===== config.mk =====
export PLATFORM = asap7
export DESIGN_NAME = eth_tx_framer
export DESIGN_NICKNAME = d
export VERILOG_FILES = /design/src/rtl/eth_pkg.sv /design/src/rtl/eth_tx_framer.sv
export SDC_FILE = /design/constraint.sdc
export NUM_CORES = 1
export LEC_CHECK = 0
export BUFFER_PORTS_ARGS = -buffer_cell BUFx3_ASAP7_75t_R
export CAP_MARGIN = 0
export CORE_MARGIN = 1.5
export CORE_UTILIZATION = 45
export CORNER = BC
export CTS_CLUSTER_DIAMETER = 50
export DETAILED_ROUTE_END_ITERATION = 16
export GPL_ROUTABILITY_DRIVEN = 0
export PLACE_DENSITY = 0.69
export SYNTH_ARGS = -nofsm -noshare
export SYNTH_HDL_FRONTEND = slang
export SYNTH_SLANG_ARGS = --single-unit

===== constraint.sdc =====
# times in ps, capacitances in fF
create_clock -name clk -period 270 [get_ports clk]
set_input_delay 40.5 -clock clk [delete_from_list [all_inputs] [get_ports clk]]
set_output_delay 40.5 -clock clk [all_outputs]
set_load 1 [all_outputs]

===== src/rtl/eth_pkg.sv =====
// Shared definitions for the Ethernet transmit framer: frame states and the
// fixed preamble/SFD/FCS constants.
package eth_pkg;

    typedef enum logic [2:0] {
        IDLE = 3'd0,
        PRE  = 3'd1,
        SFD  = 3'd2,
        DATA = 3'd3,
        PAD  = 3'd4,
        FCS  = 3'd5,
        IFG  = 3'd6
    } state_t;

    localparam logic [7:0]  PREAMBLE_BYTE = 8'h55;
    localparam logic [7:0]  SFD_BYTE      = 8'hD5;
    localparam int          PREAMBLE_LEN  = 7;
    localparam int          FCS_LEN       = 4;
    localparam logic [31:0] CRC_RESIDUE   = 32'hC704DD7B;

endpackage


===== src/rtl/eth_tx_framer.sv =====
// Transmit framer: wraps a payload stream in preamble/SFD, pads to the minimum
// length, appends the FCS read from the downstream CRC stage and enforces the IFG.
module eth_tx_framer
    import eth_pkg::*;
#(
    parameter int MIN_LEN    = 60,
    parameter int IFG_CYCLES = 12,
    parameter int CNT_W      = 11
) (
    input  logic       clk,
    input  logic       reset,
    input  logic [7:0] in_data,
    input  logic       in_valid,
    input  logic       in_last,
    output logic       in_ready,
    output logic [7:0] out_data,
    output logic       out_valid,
    output logic       out_last,
    input  logic       out_ready,
    output logic [7:0] crc_d,
    output logic       crc_calc,
    output logic       crc_d_valid,
    output logic       crc_init,
    input  logic [7:0] crc_byte,
    output logic       busy
);

    localparam int SUB_W = 8;

    state_t             state_r;
    state_t             state_s;
    logic [CNT_W-1:0]   byte_cnt_r;
    logic [CNT_W-1:0]   byte_cnt_s;
    logic [CNT_W-1:0]   byte_inc_s;
    logic [CNT_W:0]     cnt_plus1_s;
    logic [SUB_W-1:0]   sub_cnt_r;
    logic [SUB_W-1:0]   sub_cnt_s;
    logic               acc_s;

    assign acc_s       = out_valid & out_ready;
    assign cnt_plus1_s = {1'b0, byte_cnt_r} + {{CNT_W{1'b0}}, 1'b1};
    // Saturating byte count; long frames are passed through untruncated.
    assign byte_inc_s  = (byte_cnt_r == {CNT_W{1'b1}}) ? byte_cnt_r : cnt_plus1_s[CNT_W-1:0];

    // State and counter registers
    always_ff @(posedge clk or posedge reset) begin
        if (reset) begin
            state_r    <= IDLE;
            byte_cnt_r <= {CNT_W{1'b0}};
            sub_cnt_r  <= {SUB_W{1'b0}};
        end else begin
            state_r    <= state_s;
            byte_cnt_r <= byte_cnt_s;
            sub_cnt_r  <= sub_cnt_s;
        end
    end

    // Byte-lane and CRC-control outputs decoded from the current state
    always_comb begin
        out_data  = 8'h00;
        out_valid = 1'b0;
        out_last  = 1'b0;
        in_ready  = 1'b0;
        crc_calc  = 1'b0;
        crc_init  = 1'b0;
        case (state_r)
            IDLE: begin
                crc_init = 1'b1;
            end
            PRE: begin
                out_data  = PREAMBLE_BYTE;
                out_valid = 1'b1;
            end
            SFD: begin
                out_data  = SFD_BYTE;
                out_valid = 1'b1;
            end
            DATA: begin
                out_data  = in_data;
                out_valid = in_valid;
                in_ready  = out_ready;
                crc_calc  = 1'b1;
            end
            PAD: begin
                out_data  = 8'h00;
                out_valid = 1'b1;
                crc_calc  = 1'b1;
            end
            FCS: begin
                out_data  = crc_byte;
                out_valid = 1'b1;
                if (sub_cnt_r == SUB_W'(FCS_LEN - 1)) begin
                    out_last = 1'b1;
                end else begin
                    out_last = 1'b0;
                end
            end
            IFG: begin
                out_valid = 1'b0;
            end
            default: begin
                out_valid = 1'b0;
            end
        endcase
    end

    assign crc_d       = out_data;
    assign crc_d_valid = acc_s & ((state_r == DATA) | (state_r == PAD) | (state_r == FCS));
    assign busy        = (state_r != IDLE);

    // Next-state and counter update; every byte state advances only on an accept
    always_comb begin
        state_s    = state_r;
        byte_cnt_s = byte_cnt_r;
        sub_cnt_s  = sub_cnt_r;
        case (state_r)
            IDLE: begin
                if (in_valid) begin
                    state_s   = PRE;
                    sub_cnt_s = {SUB_W{1'b0}};
                end else begin
                    state_s   = IDLE;
                end
            end
            PRE: begin
                if (acc_s) begin
                    if (sub_cnt_r == SUB_W'(PREAMBLE_LEN - 1)) begin
                        state_s   = SFD;
                        sub_cnt_s = {SUB_W{1'b0}};
                    end else begin
                        sub_cnt_s = sub_cnt_r + {{(SUB_W-1){1'b0}}, 1'b1};
                    end
                end else begin
                    state_s = PRE;
                end
            end
            SFD: begin
                if (acc_s) begin
                    state_s    = DATA;
                    byte_cnt_s = {CNT_W{1'b0}};
                end else begin
                    state_s = SFD;
                end
            end
            DATA: begin
                if (acc_s) begin
                    byte_cnt_s = byte_inc_s;
                    if (in_last) begin
                        if (cnt_plus1_s < (CNT_W+1)'(MIN_LEN)) begin
                            state_s = PAD;
                        end else begin
                            state_s   = FCS;
                            sub_cnt_s = {SUB_W{1'b0}};
                        end
                    end else begin
                        state_s = DATA;
                    end
                end else begin
                    state_s = DATA;
                end
            end
            PAD: begin
                if (acc_s) begin
                    byte_cnt_s = byte_inc_s;
                    if (cnt_plus1_s == (CNT_W+1)'(MIN_LEN)) begin
                        state_s   = FCS;
                        sub_cnt_s = {SUB_W{1'b0}};
                    end else begin
                        state_s = PAD;
                    end
                end else begin
                    state_s = PAD;
                end
            end
            FCS: begin
                if (acc_s) begin
                    if (sub_cnt_r == SUB_W'(FCS_LEN - 1)) begin
                        state_s   = IFG;
                        sub_cnt_s = {SUB_W{1'b0}};
                    end else begin
                        sub_cnt_s = sub_cnt_r + {{(SUB_W-1){1'b0}}, 1'b1};
                    end
                end else begin
                    state_s = FCS;
                end
            end
            IFG: begin
                // The mandatory IDLE cycle that follows supplies the last gap cycle
                if (sub_cnt_r >= SUB_W'(IFG_CYCLES - 2)) begin
                    state_s = IDLE;
                end else begin
                    sub_cnt_s = sub_cnt_r + {{(SUB_W-1){1'b0}}, 1'b1};
                end
            end
            default: begin
                state_s = IDLE;
            end
        endcase
    end

endmodule

## Word-level counts from Yosys, hierarchy flattened

Index checks and enable logic that the tools add are counted.

- Output and inout bits: 23
- Register bits: 22
- Input bits: 21
- Logic and storage cells: 81

- Magnitude comparators: 2
- Reduce and logical (&&, ||, !) cells: 9
- Add/sub/neg operators: 2
- Bitwise logic cells: 4
- Multiplexer cells: 36
- Equal/unequal tests: 25

Operator list:

| operator | count |
|---|---|
| 8-bit two-way mux | 11 |
| 8-bit one-hot mux with 6 select lines | 1 |
| 11-bit two-way mux | 3 |
| 8-bit one-hot mux with 4 select lines | 1 |
| 3-bit two-way mux | 8 |
| 2-bit inequality test, second input constant | 11 |
| 11-bit one-hot mux with 2 select lines | 1 |
| 3-bit one-hot mux with 7 select lines | 1 |
| 11-bit by 1-bit adder with 12-bit output, second input constant | 1 |
| 12-bit by 6-bit == test with 1-bit output, second input constant | 1 |
| 12-bit by 6-bit less-than comparator with 1-bit output, second input constant | 1 |
| 11-bit == test, second input constant | 1 |
| 10-bit AND reduction | 1 |
| 3-bit == test, second input constant | 3 |
| 1-bit two-way mux | 9 |
| 8-bit by 1-bit adder with 8-bit output, second input constant | 1 |
| 8-bit by 2-bit == test with 1-bit output, second input constant | 1 |
| 8-bit by 3-bit == test with 1-bit output, second input constant | 1 |
| 8-bit by 4-bit >= comparator with 1-bit output, second input constant | 1 |
| 3-bit by 2-bit == test with 1-bit output, second input constant | 2 |
| 3-bit inequality test, second input constant | 2 |
| 6-bit nonzero test | 1 |
| 2-bit by 1-bit inequality test with 1-bit output, second input constant | 2 |
| 4-bit AND reduction | 1 |
| 10 further kinds | 12 |

## Logic depth before layout (Yosys ltp)

Gate-level depths: netlist (run 1).

- Depth after elaboration: 6
- Gate-level depth with buffers: 8
- Depth with buffers taken out: 6

## Worst setup path before layout (run 1)

Ideal clock, no wire load.

- Path kind: reg2out
- Start point: register state_r[2]
- End point: output out_data[1]
- Arrival time: 170.4 ps
- Buffers on the path: 3
- Setup slack: 59.1 ps
- Required time: 229.5 ps
- Cell stages (with the launch flop): 7
- Cells stage by stage: DFFASRHQNx1 -> BUFx3 -> BUFx2 -> INVx1 -> AND2x2 -> AO32x1 -> BUFx2

- Word-level cells in the longest chain between the ends: 2
- Elaborated cells between the ends (all ways): 5

Ends and longest elaborated chain:

| element | RTL line | text |
|---|---|---|
| start: declaration | eth_tx_framer.sv:30 | `state_t state_r;` |
| start signal: assignment | eth_tx_framer.sv:52 | `state_r <= state_s;` |
| 3-bit == test, or another cell as far along | eth_tx_framer.sv:66 | `case (state_r)` |
| 8-bit one-hot mux with 4 select lines * | eth_tx_framer.sv:66 |  |
| end: declaration | eth_tx_framer.sv:16 | `output logic [7:0] out_data,` |

Mark *: on every way between the ends. The rest lies on a longest branch, timed or not.

## Final worst setup path (run 1)

- Start point: register state_r[1]
- End point: output crc_d[7]

- Word-level cells in the longest chain between the ends: 2
- Elaborated cells between the ends (all ways): 5

Ends and longest elaborated chain:

| element | RTL line | text |
|---|---|---|
| 3-bit == test, or another cell as far along | eth_tx_framer.sv:66 |  |
| 8-bit one-hot mux with 4 select lines * | eth_tx_framer.sv:66 |  |
| end: declaration | eth_tx_framer.sv:20 | `output logic [7:0] crc_d,` |

Marked as above.

==> flow_metrics.tcl, run 1 <==
set metrics [dict create \
    htree_levels 1 \
    core-area_um2 63.8 \
    period_minus_slack_ps 259 \
    nFillCells 373 \
    share_comb_of_total_power 0.690 \
    ant_nets 0 \
    fin_util 0.560 \
    vias_per_cell 6.99 \
    grt_pass1_wl_um 1080 \
    finalSetupViolations 0 \
    synth_area_leader_cell "DFFASRHQNx1" \
    ctsRootBufferMaster "BUFx2" \
    dieArea_um2 125 \
    worst_ep_arrival_time_ps 219 \
    fin_nets 314 \
    worst_slew_pin_slew_ps 141 \
    max_freq_mhz 3860 \
    overflow 0 \
    initialDrtViolationCount 61 \
    vias 2446 \
    clkSlewWorstSetupHoldPaths_ps 28 \
    grt_pass1_vias 2187 \
    finalMaxSlewViolations 0 \
    yosysSeqAreaShare 0.277 \
    rsz0062_at_grt "no" \
    cts_resized 0 \
    dieHeight_um 11.2 \
    final_common_cell "BUFx3" \
    status "completed" \
    maxCapViolations 0 \
    end_kind "primary output" \
    fin_crit_sh 0.960 \
    worstPathRequired_ps 230 \
    leakage_nw 19.1 \
    layout_setup_ws_ps 10.7 \
    num_antenna_cells 0 \
    switching_share 0.450 \
    std_cell_rows 29 \
    most-common-layout-cells "BUFx3 (50), INVx1 (26), DFFASRHQNx1 (22), TIEHIx1 (22), NAND2x1 (14)" \
    synth-xor-area-share 0.0107 \
    crit_buf_inv 2 \
    p_clk_frac 0.071 \
    critical_path.max_stage_delay_ps 76 \
    synth.top_cell.area_share 0.277 \
    ir_worst_vdd_uv 5490 \
    clock_tree.buffer_depth 2 \
    whs_ps 20.1 \
    drive_gt1_frac 0.390 \
    firstDrtPassIters 2 \
    post-dp-hpwl_um 514 \
    p_switching_mw 0.450 \
    preCtsSetupSlack_ps 35.8 \
    synthSimpleGateAreaFrac 0.296 \
    wl_um 650 \
    synthesis.instances 237 \
    cp_cell_sequence "INVx1 > AND2x2 > OA21x2 > AO21x1 > BUFx3" \
    fin_skew_ps 3.14 \
    insertion_delay_ps 36 \
    initial_utilization 0.471 \
    cp_top_family "flip-flops" \
    start_kind "flip-flop" \
    grt_start_max_net_pins 23 \
    synth-seq-cells 22 \
    cpMaxStageDelayCell "DFFASRHQNx1" \
    ys_warn_count 1 \
    synth_compound_gate_area_share 0.312 \
    pwr-share-seq 0.239 \
    drcViolationCount 0 \
    avgSynthCellArea_um2 0.127 \
    setup_tns_ps 0 \
    hold_viol_final 0 \
    die_w_um 11.2 \
    worstHoldPathType "in -> reg" \
    power.density_nw_per_um2 28000 \
    portBuffers 43 \
    synthTopCellsByArea "DFFASRHQNx1 (28%), OAI21x1 (4.7%), NAND2x1 (4.1%), OA21x2 (4.1%), INVx1 (3.8%)" \
    path_max_fanout 11 \
    path_class "reg -> out" \
    cts_buffers 3 \
    holdBufCountCts 0 \
    wl_per_cell_um 1.86 \
    synth.cell_area_um2 30.1 \
    synth_comb_area_leader "compound AO/OA/AOI/OAI gates" \
    syn2layout_area_growth_pct 18.9 \
    synth_fa_ha_area_frac 0 \
    synth.distinct_cells 41 \
    p_total_mw 1.00 \
    cts_tree "built" \
    intPower_mw 0.550 \
    grt.total_usage 0.0646 \
    cts_sinks 22 \
    boundaryPins 44 \
    slew_headroom 0.559 \
]
==> path summary, 6_finish.rpt <==
kind	endpoint	cells past startpoint	start	slack, ps
min in group asynchronous	byte_cnt_r[8]	2	reset	34
min reg2reg	byte_cnt_r[7]	1	byte_cnt_r[7]	44
min	state_r[0]	3	out_ready	20
max	crc_d[7]	5	state_r[1]	11
max in group asynchronous	state_r[2]	2	reset	213
max reg2reg	byte_cnt_r[9]	6	state_r[1]	36
==> cell usage after synthesis <==
master       instances
NAND3x2              1
BUFx3                4
NAND2x1             14
OAI21x1             12
INVx4                1
AO32x1               5
BUFx2               13
AND4x1               3
INVx1               26
OA22x2               3
OR5x1                4
AO33x2               1
AND5x2               2
OAI22x1              3
BUFx6f               3
TIEHIx1              1
AO221x1              2
XOR2x2               2
AND5x1               2
OR4x2                1
BUFx4f               1
NOR2x1              13
OR3x1                9
NAND3x1              1
NOR3x1               2
DFFASRHQNx1         22
AO21x1              12
AO22x1               3
AOI21x1              6
AO211x2              2
OR4x1                7
OA211x2              9
OR2x2               11
AND2x2               8
OR3x2                1
OA31x2               2
AND3x1               9
AO221x2              1
AO31x2               2
OA21x2              12
AOI22x1              1
==> through the flow <==
step,instances,area (um^2)
after floorplan,258,31.0
after global placement,343,35.1
after detailed placement,343,35.1
after CTS,347,35.5
after global routing,350,35.7
final,350,35.7
==> per-layer routing <==
metal	part of all wire	vias to the layer above	wire length (um)	track usage
M7	0	-	0	0
M1	-	937	-	-
M2	0.44	1369	288	0.168
M6	0	0	0	0
M3	0.42	130	275	0.112
M4	0.11	10	73	0.0216
M5	0.018	0	12	0.0140
==> cells by family after synthesis <==
family          count (synthesis)
simple gates                   88
xor+xnor                        2
buf+inv                        48
flops                          22
other cells                     1
compound gates                 76
==> layout make-up <==
type                       instances  area [um^2]  share of cell area
inverter                          27         1.22              0.0343
clock buffer                       4        0.394              0.0110
tie                               22        0.962              0.0269
timing repair buffer              51         4.52               0.126
tap                               58         1.69              0.0473
sequential                        22         8.34               0.233
multi-input combinational        166         18.6               0.521
==> repair_timing <==
item,CTS,global route
hold endpoints to repair,0,0
setup endpoints to repair,0,6
setup buffers,0,3
==> state kept, by name, indices dropped and copies added, names as in the netlist <==
signal and count:
byte_cnt_r 11, sub_cnt_r 8, state_r 3
==> worst register-to-register path, stage delays in order (launching register included) <==
cell and delay, ps:
DFFASRHQNx1 76, NAND3x2 32, INVx4 8, AO211x2 17
AO221x1 42, OA211x2 35, OAI22x1 11
==> power groups by stage <==
stage / sequential [mW] / combinational (mW) / clock, mW
2_1_floorplan: 0.201 / 0.594 / 0
3_3_place_gp: 0.247 / 0.671 / 0
3_5_place_dp: 0.248 / 0.672 / 0
4_1_cts: 0.245 / 0.674 / 0.0728
5_1_grt: 0.244 / 0.724 / 0.0779
6_report: 0.239 / 0.690 / 0.0709
Note: power is estimated with default switching activity, not from simulation.
==> inputs of run 2 (changes only) <==
--- a/config.mk
+++ b/config.mk
@@ -7,7 +7,6 @@
 export LEC_CHECK = 0
 export BUFFER_PORTS_ARGS = -buffer_cell BUFx3_ASAP7_75t_R
 export CAP_MARGIN = 0
-export CORE_MARGIN = 1.5
 export CORE_UTILIZATION = 45
 export CORNER = BC
 export CTS_CLUSTER_DIAMETER = 50
==> constraint.sdc (replaced) <==
# times in ps, capacitances in fF
create_clock -name clk -period 270 [get_ports clk]
set_input_delay 40.5 -clock clk [delete_from_list [all_inputs] [get_ports clk]]
set_output_delay 40.5 -clock clk [all_outputs]
set_load 0.5 [all_outputs]
==> run 2 against run 1 <==
Effect of this change: first-iteration DRC count down 16%; count of clock-buffer cells in the layout stayed put; combinational power is 3% lower; via count fell by 2.2%; fmax increased by 0.29%; non-clock buffer count is 1 lower; critical path type unchanged; largest cell class unchanged; largest power group unchanged; highest routed layer unchanged.
==> flow_metrics.tcl, run 2 (synthesized netlist as in run 1, its figures left out) <==
set metrics [dict create \
    worst_ep_arrival_time_ps 218 \
    dieHeight_um 10.2 \
    num_antenna_cells 0 \
    cp_cell_sequence "INVx1 > AND2x2 > OA21x2 > AO21x1 > BUFx3" \
    largestRegisters "byte_cnt_r x11, sub_cnt_r x8, state_r x3" \
    fin_skew_ps 2.94 \
    hold_viol_final 0 \
    setup_tns_ps 0 \
    rsz0062_at_grt "no" \
    crit_buf_inv 2 \
    clock_tree.buffer_depth 2 \
    ctsRootBufferMaster "BUFx2" \
    cpMaxStageDelayCell "DFFASRHQNx1" \
    p_total_mw 0.983 \
    initial_utilization 0.474 \
    ant_nets 0 \
    vias 2393 \
    power.density_nw_per_um2 27600 \
    portBuffers 43 \
    finalInstanceArea_um2 35.6 \
    die_w_um 10.2 \
    max_freq_mhz 3870 \
    holdBufCountCts 0 \
    dieArea_um2 103 \
    critical_path.max_stage_delay_ps 76 \
    grt.total_usage 0.0763 \
    period_minus_slack_ps 259 \
    cts_tree "built" \
    insertion_delay_ps 36 \
    fin_nets 313 \
    grt_start_max_net_pins 23 \
    worstHoldPathType "in -> reg" \
    path_max_fanout 11 \
    std_cell_rows 29 \
    cts_buffers 3 \
    post-dp-hpwl_um 491 \
    worstPathRequired_ps 230 \
    grt_pass1_vias 2216 \
    drcViolationCount 0 \
    final_common_cell "BUFx3" \
    wl_um 633 \
    htree_levels 1 \
    slew_headroom 0.559 \
    cts_sinks 22 \
    whs_ps 19.3 \
    firstDrtPassIters 3 \
    boundaryPins 44 \
    finalSetupViolations 0 \
    nFillCells 376 \
    finalMaxSlewViolations 0 \
    largest_register "byte_cnt_r" \
    most-common-layout-cells "BUFx3 (49), INVx1 (26), DFFASRHQNx1 (22), TIEHIx1 (22), NAND2x1 (14)" \
    wl_per_cell_um 1.81 \
    start_kind "flip-flop" \
    ir_worst_vdd_uv 5760 \
    clkSlewWorstSetupHoldPaths_ps 28 \
    place_area_um2 35.1 \
    leakage_nw 19.0 \
    grt_pass1_wl_um 1020 \
    end_kind "primary output" \
    initialDrtViolationCount 51 \
    core-area_um2 63.4 \
    overflow 0 \
    worst_slew_pin_slew_ps 141 \
    vias_per_cell 6.86 \
    fin_crit_sh 0.958 \
    largest_register_ffs 11 \
    cp_top_family "flip-flops" \
    maxCapViolations 0 \
    syn2layout_area_growth_pct 18.6 \
    drive_gt1_frac 0.388 \
    path_class "reg -> out" \
    status "completed" \
]
-- run 2: repair_timing --
action,4_1_cts,5_1_grt
endpoints found under the setup margin,0,6
resized for setup,0,0
setup buffers,0,2
-- run 2: layer usage --
layer  track usage  up-vias  wire length, um
M1               -      935                -
M2           0.189     1325              267
M3           0.143      119              281
M4          0.0238       14               73
M5          0.0168        0               10
M6               0        0                0
M7               0        -                0
-- run 2: path summary, 6_finish.rpt --
kind	start	end	slack, ps	cells past startpoint
max	state_r[1]	crc_d[7]	11	5
min	out_ready	state_r[0]	19	3
max reg2reg	state_r[1]	byte_cnt_r[9]	36	5
min reg2reg	byte_cnt_r[10]	byte_cnt_r[10]	44	1
max in group asynchronous	reset	sub_cnt_r[2]	213	2
min in group asynchronous	reset	byte_cnt_r[8]	35	2
-- run 2: report_power, final --
part           internal, mW  total (mW)  switching, mW
Sequential            0.155       0.239         0.0845
Clock                0.0319      0.0715         0.0396
Combinational         0.359       0.672          0.313
-- run 2: metrics by stage --
stage / setup WS [ps] / utilization / std cells
global route: 4.40 / 0.562 / 349
global placement: 38.3 / 0.553 / 343
detailed placement: 35.5 / 0.553 / 343
CTS: 7.46 / 0.559 / 347
finish: 11.4 / 0.562 / 349
floorplan: 62.3 / - / 258
-- run 2: final cells by class --
class | instances | area [um^2] | share of cell area
clock buffers | 4 | 0.394 | 0.0110
inverters | 27 | 1.22 | 0.0344
multi-input cells | 166 | 18.6 | 0.522
flip-flops and latches | 22 | 8.34 | 0.234
well taps | 58 | 1.69 | 0.0474
tie cells | 22 | 0.962 | 0.0270
repair buffers | 50 | 4.43 | 0.124
-- run 2: worst register-to-register path, stage delays in order, from the launching register on --
cell and delay (ps):
DFFASRHQNx1 76, NAND2x1 26, OR2x2 30, AO221x1 43, OA211x2 36, OAI22x1 10
